`src/rtl/wr_512b_to_bram_pkg.sv`:
```
// Shared row/word geometry for the 512-bit row writer and reader. Both sides
// must use the same BRAM address map, so it is defined only here.
package wr_512b_to_bram_pkg;

  localparam int DATA_W     = 32;
  localparam int ROW_W      = 512;
  localparam int ROW_ADDR_W = 9;
  localparam int WORDS      = ROW_W / DATA_W;
  localparam int IDX_W      = $clog2(WORDS);
  localparam int ADDR_W     = ROW_ADDR_W + IDX_W;
  localparam int SEL_W      = $clog2(ROW_W);

  typedef enum logic [1:0] {
    S_IDLE,
    S_SEL,
    S_REQ,
    S_DONE
  } wr_state_e;

  // Row request captured in IDLE; later input changes do not affect it.
  typedef struct packed {
    logic [ROW_ADDR_W-1:0] row;
    logic [ROW_W-1:0]      data;
    logic [WORDS-1:0]      mask;
  } wr_snap_t;

  // BRAM word address: row number in the upper bits, word index in the lower bits.
  function automatic logic [ADDR_W-1:0] row_word_addr(input logic [ROW_ADDR_W-1:0] row,
                                                      input logic [IDX_W-1:0]      idx);
    return {row, idx};
  endfunction

endpackage

```
`src/rtl/wr_512b_to_bram.sv`:
```
// Writes one 512-bit row into BRAM as up to 16 masked 32-bit word writes.
// Word 0 is the most significant word of the row.
import wr_512b_to_bram_pkg::*;

module wr_512b_to_bram (
  input  logic                  i_clk,
  input  logic                  i_rstn,
  input  logic                  i_trig,
  output logic                  o_done,
  input  logic [ROW_ADDR_W-1:0] i_wr_row_num,
  input  logic [ROW_W-1:0]      i_wr_data_512b,
  input  logic [WORDS-1:0]      i_wr_word_mask,
  output logic [ADDR_W-1:0]     o_wr_to_bram_addr,
  output logic [DATA_W-1:0]     o_wr_to_bram_data,
  output logic                  o_wr_to_bram_trig,
  input  logic                  i_wr_to_bram_done
);

  localparam logic [IDX_W-1:0] IDX_LAST = IDX_W'(WORDS - 1);

  wr_state_e         state_q, state_d;
  logic [IDX_W-1:0]  idx_q, idx_d;
  wr_snap_t          snap_q, snap_d;
  logic              done_q, done_d;
  logic              trig_q, trig_d;
  logic [ADDR_W-1:0] addr_q, addr_d;
  logic [DATA_W-1:0] data_q, data_d;

  logic [SEL_W-1:0]  wbase;
  logic [DATA_W-1:0] word_sel;

  assign wbase    = SEL_W'(ROW_W - 1 - DATA_W * int'(idx_q));
  assign word_sel = snap_q.data[wbase -: DATA_W];

  always_ff @(posedge i_clk or negedge i_rstn) begin
    if (!i_rstn) begin
      state_q <= S_IDLE;
      idx_q   <= '0;
      snap_q  <= '0;
      done_q  <= 1'b0;
      trig_q  <= 1'b0;
      addr_q  <= '0;
      data_q  <= '0;
    end else begin
      state_q <= state_d;
      idx_q   <= idx_d;
      snap_q  <= snap_d;
      done_q  <= done_d;
      trig_q  <= trig_d;
      addr_q  <= addr_d;
      data_q  <= data_d;
    end
  end

  always_comb begin
    state_d = state_q;
    idx_d   = idx_q;
    snap_d  = snap_q;
    done_d  = done_q;
    trig_d  = trig_q;
    addr_d  = addr_q;
    data_d  = data_q;
    unique case (state_q)
      S_IDLE: begin
        done_d = 1'b0;
        trig_d = 1'b0;
        if (i_trig) begin
          snap_d  = '{row: i_wr_row_num, data: i_wr_data_512b, mask: i_wr_word_mask};
          idx_d   = '0;
          state_d = S_SEL;
        end
      end
      S_SEL: begin
        if (snap_q.mask[idx_q]) begin
          addr_d  = row_word_addr(snap_q.row, idx_q);
          data_d  = word_sel;
          trig_d  = 1'b1;
          state_d = S_REQ;
        end else if (idx_q == IDX_LAST) begin
          done_d  = 1'b1;
          state_d = S_DONE;
        end else begin
          idx_d = idx_q + 1'b1;
        end
      end
      S_REQ: begin
        // Dropping trig on the done edge guarantees one low cycle between words.
        if (i_wr_to_bram_done) begin
          trig_d = 1'b0;
          if (idx_q == IDX_LAST) begin
            done_d  = 1'b1;
            state_d = S_DONE;
          end else begin
            idx_d   = idx_q + 1'b1;
            state_d = S_SEL;
          end
        end
      end
      S_DONE: begin
        trig_d = 1'b0;
        done_d = 1'b1;
        if (!i_trig) begin
          done_d  = 1'b0;
          state_d = S_IDLE;
        end
      end
      default: state_d = S_IDLE;
    endcase
  end

  assign o_done            = done_q;
  assign o_wr_to_bram_trig = trig_q;
  assign o_wr_to_bram_addr = addr_q;
  assign o_wr_to_bram_data = data_q;

endmodule

```
`config.mk`:
```
export PLATFORM = ihp-sg13g2
export DESIGN_NAME = wr_512b_to_bram
export DESIGN_NICKNAME = d
export VERILOG_FILES = /design/src/rtl/wr_512b_to_bram_pkg.sv /design/src/rtl/wr_512b_to_bram.sv
export SDC_FILE = /design/constraint.sdc
export NUM_CORES = 1
export LEC_CHECK = 0
export BUFFER_PORTS_ARGS = -buffer_cell sg13g2_buf_1
export CAP_MARGIN = 20
export CORE_MARGIN = 22
export CORE_UTILIZATION = 55
export DETAILED_ROUTE_END_ITERATION = 12
export PLACE_DENSITY_LB_ADDON = 0.08
export REMOVE_ABC_BUFFERS = 1
export SYNTH_ARGS = -nofsm -noshare
export SYNTH_HDL_FRONTEND = slang
export SYNTH_SLANG_ARGS = --single-unit
```
`constraint.sdc`:
```
create_clock -name i_clk -period 3 [get_ports i_clk]
set_input_delay 0.3 -clock i_clk [delete_from_list [all_inputs] [get_ports i_clk]]
set_output_delay 0.3 -clock i_clk [all_outputs]
set_load 0.03 [all_outputs]
```
==> impl_metrics.csv, run 1 <==
group,metric,value,unit
grt,grt_use_total,11.4,%
floorplan,die_area,0.116,mm²
yosys,ys_seq_elements,590,
critical_path,path_cells,"buf_1 > mux2_1 > mux4_1 > mux2_1 > nand2_2 > buf_1 > mux2_1",
yosys,synth_area_leaders,"dfrbpq_1, mux2_1, mux4_1",
power,ir_drop,6220,µV
yosys,yosysWarningCount,1,
clocking,h-tree-depth,4,
yosys,synth_area,0.0483,mm²
route,num_vias,15800,
yosys,synth_common_cells,"mux2_1, dfrbpq_1, mux4_1, buf_2, buf_4",
floorplan,num_rows,78,
grt,grt_pass1_vias,18100,
route,ant_nets,0,
clocking,cts_made_buffers,91,
yosys,ys_seq_area_share,59.8,%
timing,report.final.slew_viol_count,0,
timing,timing.hold.ws,0.162,ns
grt,grt_pass1_wl,150000,µm
timing,setup_viol,0,
timing,post-route-period-util,71.5,%
clocking,ctsResizeCount,0,
yosys,synth_flop_cell,"dfrbpq_1",
placed_design,placed_cells_incl_taps,2265,
route,dr.pass1.iters,4,
clocking,cts_setup_buffers,0,
timing,hold_violations,0,
final_layout,final_nets,2899,
grt,grt_max_degree,17,
timing,rsz0062_at_grt,"no",
route,drc,0,
worst_hold_path,hold_path.class,"input port to flip-flop",
floorplan,tap_cells,0,
clocking,path_clk_slew,0.02,ns
route,viasPerCell,6.67,
yosys,syn_inst,1531,
critical_path,cp_slowest_stage_delay,0.40,ns
yosys,yosysUniqueCellTypes,30,
final_layout,multi_input_area,0.0176,mm²
yosys,synth_top_area_share,59.8,%
route,drtIter0Drc,645,
timing,maxSlewHeadroom,78.5,%
timing,fanout_violations,1,
clocking,cts_tree,"done",
floorplan,initial_utilization,55.3,%
critical_path,start_kind,"flip-flop",
final_layout,fin_cells,2363,
floorplan,coreArea,0.0873,mm²
route,wl_metal4,1670,µm
final_layout,drive_gt1_share,5.21,%
floorplan,die_h,340,µm
critical_path,cp.arrival,2.35,ns
placed_design,place_congestion,0.615,
power,powerDensity,590,mW/mm²
clocking,clock_latency,0.33,ns
critical_path,critPathTopFamily,"multiplexers",
floorplan,io_pins,588,
timing,finalClockSkew,0.00757,ns
yosys,synth.largest_area_cell,"dfrbpq_1",
timing,worst_pin_slew,0.540,ns
grt,antenna_found_initial,0,
flow_run,drv_cap,0,
critical_path,path_class,"flip-flop to flip-flop",
final_layout,seq_area,0.0289,mm²
critical_path,crit_top_cell,"mux2_1",
route,wl_per_cell,44.1,µm
route,drt-metal2-wl,53900,µm
placed_design,portBuffers,587,
yosys,syn_area_per_cell,31.6,µm²
critical_path,critical_path.n_buffers_inverters,2,
floorplan,dieWidth,340,µm
critical_path,cp_max_fo,8,
critical_path,slowest_stage,"buf_1",
clocking,clk_path_buf_depth,3,
status,status,"finished, violations left",
final_layout,syn2layout_area_growth,18.4,%
timing,fmax,466,MHz
critical_path,endpoint_kind,"flip-flop",
yosys,yosysMostFrequentCell,"mux2_1",
critical_path,crit_required,3.21,ns
timing,min_period,2.14,ns
clocking,cts.sinks,590,
clocking,cts-hold-fix-buffers,0,
grt,grt-ovfl-total,0,
status,failed_checks,"fanout limit",
final_layout,n_fill_cell,3732,
placed_design,dp_hpwl,84900,µm
power,p_leak,2360,nW
clocking,cts-root-buf,"buf_16",
route,drt_wl_total,104000,µm
final_layout,diodes,0,
route,metal3_length,48600,µm
## metrics by stage
stage / TNS [ns] / setup slack [ns] / power (mW) / cell area (µm²) / util [%]
after global routing: 0 / 0.746 / 34.9 / 57200 / 65.5
after detailed placement: 0 / 0.836 / 26.8 / 52800 / 60.5
after global placement: 0 / 0.872 / 26.6 / 52800 / 60.5
after CTS: 0 / 0.834 / 33.9 / 57200 / 65.5
after floorplan: -3527.74 / -6.31 / 28.2 / 46600 / -
final: 0 / 0.856 / 33.7 / 57200 / 65.5
## cells in the final DEF, fill, tap and decap left out, drive strengths merged
| cell type | n |
|---|---|
| a21o | 1 |
| a21oi | 7 |
| a221oi | 2 |
| and2 | 4 |
| and4 | 1 |
| buf | 948 |
| dfrbpq | 590 |
| inv | 6 |
| mux2 | 593 |
| mux4 | 165 |
| nand2 | 6 |
| nand2b | 4 |
| nand3 | 3 |
| nand3b | 1 |
| nand4 | 1 |
| nor2 | 8 |
| nor2b | 3 |
| nor3 | 7 |
| nor4 | 3 |
| o21ai | 6 |
| or2 | 2 |
| or3 | 1 |
| xor2 | 1 |
## layer usage
metal | part of all wire [%] | global-route usage (%) | vias up
Metal4 | 1.6 | 0.139 | 0
Metal3 | 47 | 19.2 | 133
Metal2 | 52 | 27.2 | 7513
Metal1 | - | - | 8106
Metal5 | 0 | 0 | -
## path summary, 6_finish.rpt
kind | from | endpoint | slack, ns | depth (start not counted)
max in group asynchronous | i_rstn | snap_q[128] | 1.61 | 5
max reg2reg | idx_q[2] | o_wr_to_bram_data[4] | 0.86 | 7
min in group asynchronous | i_rstn | snap_q[525] | 0.67 | 2
min reg2reg | o_wr_to_bram_addr[3] | o_wr_to_bram_addr[3] | 0.30 | 2
max | idx_q[2] | o_wr_to_bram_data[4] | 0.86 | 7
min | i_wr_data_512b[82] | snap_q[98] | 0.16 | 2
## final cells by class
type	count	area share (%)
multi-input combinational	819	30.8
sequential	590	50.5
inverter	5	0.0476
timing repair buffer	851	10.9
clock inverter	1	0.0127
clock buffer	97	7.69
## logic make-up after synthesis
logic type	Yosys count	share of synthesized area, %
buffers and inverters	122	3.68
XOR/XNOR	1	0.0300
AO/OA/AOI/OAI	16	0.331
AND/OR/NAND/NOR	44	0.838
flip-flops	590	59.8
multiplexers	758	35.3
## registers in the layout (all words and copies together) (netlist names)
| name | cells |
|---|---|
| o_wr_to_bram_trig | 1 |
| o_wr_to_bram_data | 32 |
| o_done | 1 |
| state_q | 2 |
| idx_q | 4 |
| o_wr_to_bram_addr | 13 |
| snap_q | 537 |
## power by group
group / switching [mW] / internal, mW / total [mW]
Combinational: 3.33 / 5.80 / 9.13
Sequential: 1.44 / 16.1 / 17.6
Clock: 2.33 / 4.69 / 7.02
Total: 7.10 / 26.6 / 33.7
Power figures use the tool's default switching activity.
==> run 2: changes to the inputs <==
--- a/config.mk
+++ b/config.mk
@@ -5,10 +5,11 @@
 export SDC_FILE = /design/constraint.sdc
 export NUM_CORES = 1
 export LEC_CHECK = 0
+export ABC_AREA = 1
 export BUFFER_PORTS_ARGS = -buffer_cell sg13g2_buf_1
 export CAP_MARGIN = 20
 export CORE_MARGIN = 22
-export CORE_UTILIZATION = 55
+export CORE_UTILIZATION = 50
 export DETAILED_ROUTE_END_ITERATION = 12
 export PLACE_DENSITY_LB_ADDON = 0.08
 export REMOVE_ABC_BUFFERS = 1
==> constraint.sdc (replaced) <==
create_clock -name i_clk -period 1.7 [get_ports i_clk]
set_input_delay 0.17 -clock i_clk [delete_from_list [all_inputs] [get_ports i_clk]]
set_output_delay 0.17 -clock i_clk [all_outputs]
set_load 0.03 [all_outputs]
==> impl_metrics.csv, run 2 <==
group,metric,value,unit
status,status,"finished, violations left",
status,failed_checks,"fanout limit",
critical_path,reg2reg_depth,11,
final_layout,syn2layout_area_growth,32.7,%
yosys,synth_top_area_share,58.8,%
floorplan,num_rows,82,
placed_design,portBuffers,587,
clocking,cts_tree,"done",
power,ir_drop,17200,µV
power,finalPower,57.3,mW
final_layout,largest_register_ffs,537,
yosys,ys_seq_area_share,58.8,%
grt,grt_pass1_vias,24900,
timing,fanout_violations,1,
critical_path,cp_slowest_stage_delay,0.30,ns
timing,fmax,637,MHz
yosys,synth_flop_cell,"dfrbpq_1",
final_layout,n_fill_cell,4305,
worst_hold_path,holdPathStages,2,
critical_path,path_class,"flip-flop to flip-flop",
route,drt_wl_total,133000,µm
clocking,cts-root-buf,"buf_16",
timing,hold_violations,0,
power,pwr-share-seq,53.1,%
critical_path,cp.arrival,1.77,ns
route,num_vias,22700,
power,internal-power,43.4,mW
timing,worst_pin_slew,0.321,ns
timing,rsz0062_at_grt,"no",
timing,min_period,1.57,ns
timing,maxSlewHeadroom,87.2,%
route,drc,0,
final_layout,final_nets,4293,
final_layout,drive_gt1_share,5.38,%
grt,grt_pass1_wl,192000,µm
yosys,syn_inst,2479,
placed_design,placed_cells_incl_taps,3296,
power,switchingPower,14.0,mW
critical_path,endpoint_kind,"flip-flop",
grt,grt_max_degree,17,
critical_path,path_cells,"buf_2 > nand3_1 > nand2_1 > nor2b_1 > nand2_1 > nand3_1 > nand2_2 > nand2_2 > buf_2 > buf_1 > o21ai_1",
critical_path,start_kind,"flip-flop",
floorplan,die_area,0.128,mm²
floorplan,initial_utilization,50.6,%
floorplan,tap_cells,0,
timing,post-route-period-util,92.4,%
yosys,synth.largest_area_cell,"dfrbpq_1",
timing,finalClockSkew,0.00909,ns
route,ant_nets,0,
final_layout,diodes,0,
yosys,synth_common_cells,"dfrbpq_1, mux2_1, a21oi_1, nand3_1, nand2_1",
critical_path,slowest_stage,"dfrbpq_1",
clocking,path_clk_slew,0.02,ns
floorplan,dieWidth,357,µm
floorplan,coreArea,0.0970,mm²
grt,grt-ovfl-total,0,
critical_path,cp_max_fo,8,
yosys,ys_seq_elements,590,
power,clkPwrFrac,21.7,%
grt,antenna_found_initial,0,
final_layout,final_common_cell,"buf_1",
route,dr.pass1.iters,5,
power,swShare,24.3,%
yosys,synth_area_leaders,"dfrbpq_1, mux2_1, a21oi_1",
route,viasPerCell,6.05,
power,pwr-share-comb,25.2,%
grt,grt_use_total,13.2,%
placed_design,dp_hpwl,103000,µm
clocking,cts.sinks,590,
final_layout,most-common-layout-cells,"buf_1, dfrbpq_1, mux2_1",
route,drtIter0Drc,1171,
yosys,syn_area_per_cell,19.8,µm²
yosys,yosysUniqueCellTypes,28,
critical_path,crit_required,1.90,ns
final_layout,top_register,"snap_q",
yosys,yosysMostFrequentCell,"dfrbpq_1",
floorplan,io_pins,588,
power,powerDensity,880,mW/mm²
flow_run,drv_cap,0,
worst_hold_path,hold_path.class,"input port to flip-flop",
yosys,yosysWarningCount,1,
clocking,clock_latency,0.34,ns
final_layout,fin_cells,3757,
route,wl_per_cell,35.4,µm
power,p_leak,2580,nW
clocking,h-tree-depth,4,
floorplan,die_h,357,µm
timing,setup_viol,0,
clocking,cts_made_buffers,91,
yosys,synth_area,0.0491,mm²
timing,report.final.slew_viol_count,0,
clocking,clk_path_buf_depth,3,
placed_design,place_congestion,0.630,
==> run 2: changes by cell type after synthesis, moves of 142 or more <==
| cell | delta |
|---|---|
| nand2_1 | +151 |
| nand3_1 | +216 |
| o21ai_1 | +147 |
| nor2_1 | +142 |
| mux4_1 | -165 |
| mux2_1 | -185 |
| a21oi_1 | +336 |
==> run 2: metal layers <==
metal / routed length, µm / part of all wire [%] / vias to the layer above / track usage [%]
Metal4: 2660 / 2.0 / 14 / 0.162
Metal3: 72100 / 54 / 427 / 25.9
Metal2: 58000 / 44 / 10700 / 26.8
Metal1: - / - / 11600 / -
Metal5: 86 / 0.065 / - / 0
==> run 2: layout make-up <==
cell class                 instances  area (µm²)  share of cell area (%)
sequential                       590       28900                    44.4
clock inverter                     1        7.26                  0.0111
clock buffer                      97        4400                    6.75
multi-input combinational       1556       17400                    26.7
inverter                         144         816                    1.25
timing repair buffer            1369       13700                    21.0
==> run 2: power groups by stage <==
stage                     Sequential [mW]  Combinational (mW)  Clock (mW)
after CTS                            30.4                14.3        12.5
final                                30.4                14.5        12.5
after global routing                 30.9                15.9        13.0
after detailed placement             30.5                13.7           0
after floorplan                      26.2                8.59           0
after global placement               30.4                13.4           0
==> run 2: cell families (layout without fill, tap and decap cells) <==
| group | after synthesis | in the layout | share of synthesized area (%) |
|---|---|---|---|
| compound gates | 539 | 539 | 10.1 |
| buf+inv | 333 | 1611 | 5.78 |
| flops | 590 | 590 | 58.8 |
| mux | 407 | 407 | 15.0 |
| simple gates | 610 | 610 | 10.2 |
==> run 2: path summary, 6_finish.rpt <==
path                                startpoint               endpoint  slack (ns)
max                                   idx_q[1]  o_wr_to_bram_data[14]        0.13
min                        i_wr_data_512b[197]            snap_q[213]        0.04
min reg2reg                        snap_q[110]            snap_q[110]        0.29
min in group asynchronous               i_rstn             snap_q[38]        0.15
max reg2reg                           idx_q[1]  o_wr_to_bram_data[14]        0.13
max in group asynchronous               i_rstn            snap_q[332]        0.88
==> run 2: what timing repair did <==
| action | 4_1_cts | 5_1_grt |
|---|---|---|
| setup buffers | 0 | 1 |
| gates resized for setup | 0 | 17 |
| endpoints found under the hold margin | 351 | 11 |
| hold buffers | 351 | 11 |
| endpoints found under the setup margin | 0 | 43 |
==> run 2: stage by stage <==
stage          utilization, %  setup TNS, ns  cell area (µm²)  setup WS [ns]  hold WS (ns)
2_1_floorplan               -       -6310.97            47100         -11.51         0.267
3_3_place_gp             56.5              0            54800         0.0564         0.276
3_5_place_dp             56.5              0            54800         0.0152         0.283
4_1_cts                  66.9              0            64900        0.00659     0.0000242
5_1_grt                  67.2              0            65200        0.00110     -0.000862
6_report                 67.2              0            65200          0.130        0.0450
==> run 2: worst max-delay path, delay by kind of cell (launching register included) <==
| family | cells | cell delay [ns] |
|---|---|---|
| and+or+nand+nor | 7 | 0.54 |
| buffers and inverters | 3 | 0.49 |
| DFF | 1 | 0.30 |
| AOI/OAI and AO/OA | 1 | 0.11 |
==> run 3: changes to the inputs <==
--- a/config.mk
+++ b/config.mk
@@ -8,9 +8,10 @@
 export ABC_AREA = 1
 export BUFFER_PORTS_ARGS = -buffer_cell sg13g2_buf_1
 export CAP_MARGIN = 20
-export CORE_MARGIN = 22
+export CORE_MARGIN = 24
 export CORE_UTILIZATION = 50
 export DETAILED_ROUTE_END_ITERATION = 12
+export HOLD_SLACK_MARGIN = 0.08
 export PLACE_DENSITY_LB_ADDON = 0.08
 export REMOVE_ABC_BUFFERS = 1
 export SYNTH_ARGS = -nofsm -noshare
==> impl_metrics.csv, run 3 (synthesized netlist as in run 2, its figures left out) <==
group,metric,value,unit
status,status,"finished, violations left",
status,failed_checks,"fanout limit",
floorplan,coreArea,0.0970,mm²
placed_design,dp_hpwl,104000,µm
floorplan,die_h,361,µm
power,finalPower,58.0,mW
grt,grt-ovfl-total,0,
route,drt-metal2-wl,71100,µm
timing,fanout_violations,1,
critical_path,crit_top_cell,"nand2_2",
flow_run,drv_cap,0,
final_layout,most-common-layout-cells,"buf_1, dfrbpq_1, dlygate4sd3_1",
worst_hold_path,hold_path.class,"input port to flip-flop",
route,drtIter0Drc,1345,
route,wl_metal4,6810,µm
floorplan,dieWidth,361,µm
floorplan,num_rows,82,
route,ant_nets,0,
grt,grt_max_degree,17,
timing,setup_viol,0,
final_layout,top_register,"snap_q",
timing,post-route-period-util,93.8,%
route,dr.pass1.iters,6,
power,ir_drop,29200,µV
floorplan,initial_utilization,50.6,%
final_layout,diodes,0,
timing,maxSlewHeadroom,73.8,%
clocking,h-tree-depth,4,
timing,report.final.slew_viol_count,0,
timing,hold_violations,0,
clocking,cts-root-buf,"buf_16",
clocking,path_clk_slew,0.02,ns
grt,grt_pass1_vias,25700,
route,viasPerCell,6.22,
final_layout,final_area,0.0682,mm²
critical_path,cp_max_fo,8,
final_layout,fin_cells,3932,
placed_design,placed_cells_incl_taps,3294,
timing,worst_pin_slew,0.658,ns
clocking,clock_latency,0.37,ns
placed_design,portBuffers,587,
final_layout,final_nets,4468,
placed_design,place_congestion,0.614,
route,drt_wl_total,146000,µm
floorplan,io_pins,588,
critical_path,path_cells,"buf_2 > buf_1 > nand3_1 > nand3_1 > nor2_1 > nor2_1 > nand2_2 > nand2_2 > nand2_2 > buf_4 > buf_4 > buf_1 > nand2_1 > o21ai_1",
floorplan,die_area,0.131,mm²
final_layout,drive_gt1_share,5.70,%
floorplan,tap_cells,0,
route,wl_per_cell,37.3,µm
timing,timing.hold.ws,0.144,ns
grt,grt_pass1_wl,212000,µm
power,p_leak,2470,nW
critical_path,crit_required,1.94,ns
grt,grt_use_total,14.3,%
critical_path,cp_slowest_stage_delay,0.23,ns
timing,finalClockSkew,0.0443,ns
critical_path,rrSetupSlack,0.11,ns
clocking,cts_tree,"done",
timing,rsz0062_at_grt,"no",
clocking,cts.sinks,590,
clocking,cts_made_buffers,91,
placed_design,dpl_cell_area,0.0550,mm²
final_layout,syn2layout_area_growth,38.8,%
route,num_vias,24400,
critical_path,slowest_stage,"dfrbpq_2",
power,powerDensity,851,mW/mm²
route,metal3_length,68500,µm
final_layout,largest_register_ffs,537,
clocking,clk_path_buf_depth,3,
route,drc,0,
critical_path,cp.arrival,1.83,ns
final_layout,final_common_cell,"buf_1",
critical_path,start_kind,"flip-flop",
timing,fmax,627,MHz
grt,antenna_found_initial,0,
critical_path,path_class,"flip-flop to flip-flop",
critical_path,endpoint_kind,"flip-flop",
timing,min_period,1.59,ns
final_layout,fin_util,70.3,%
run 3: cell count changes in the layout (fill, tap and decap cells not counted):
cell,previous run,this run
dfrbpq_1,589,588
inv_2,3,4
buf_2,59,62
dlygate4sd3_1,362,537
buf_4,7,21
buf_8,15,18
inv_4,3,2
buf_1,925,905
dfrbpq_2,1,2
nand2_2,9,10
nand2_1,156,155
run 3: final timing paths:
check	startpoint	end	depth (start not counted)
setup / recovery	idx_q[1]	o_wr_to_bram_addr[0]	14
hold / removal	i_wr_data_512b[234]	snap_q[250]	3
setup reg to reg	idx_q[1]	o_wr_to_bram_addr[0]	14
hold reg to reg	snap_q[366]	snap_q[366]	2
max in group asynchronous	i_rstn	snap_q[124]	4
min in group asynchronous	i_rstn	snap_q[431]	2
run 3: power breakdown:
| group | internal (mW) | switching (mW) |
|---|---|---|
| clock network | 8.28 | 4.27 |
| registers | 28.0 | 2.50 |
| logic | 7.31 | 7.61 |
run 3: cell type report:
cell class	instances	area (µm²)
clock buffer	97	4400
clock inverter	1	7.26
fill	4034	28800
inverter	144	813
multi-input combinational	1556	17400
sequential	590	28900
timing repair buffer	1544	16700
run 3: repair_timing:
item	4_1_cts	5_1_grt
gates cloned	0	0
gates resized for setup	2	3
hold buffers	537	0
setup endpoints to repair	13	32
endpoints found under the hold margin	537	0
setup buffers	0	3
pin swaps	0	1
run 3: metrics by stage:
| stage | setup TNS (ns) | setup slack, ns |
|---|---|---|
| final | 0 | 0.106 |
| after floorplan | -6310.97 | -11.51 |
| after global routing | 0 | 0.00680 |
| after global placement | 0 | 0.0194 |
| after detailed placement | -0.108 | -0.0366 |
| after CTS | 0 | 0.00541 |
run 3: worst max-delay path, delay by kind of cell (launching register included):
family	cells	cell delay (ns)
buffers and inverters	5	0.63
AO/OA/AOI/OAI	1	0.04
AND/OR/NAND/NOR	8	0.59
flip-flops	1	0.23
run 3: layer usage:
| layer | GRT usage (%) | up-vias | part of all wire [%] |
|---|---|---|---|
| Metal1 | - | 11900 | - |
| Metal2 | 33.2 | 11700 | 49 |
| Metal3 | 24.0 | 797 | 47 |
| Metal4 | 0.979 | 15 | 4.7 |
| Metal5 | 0 | - | 0.058 |
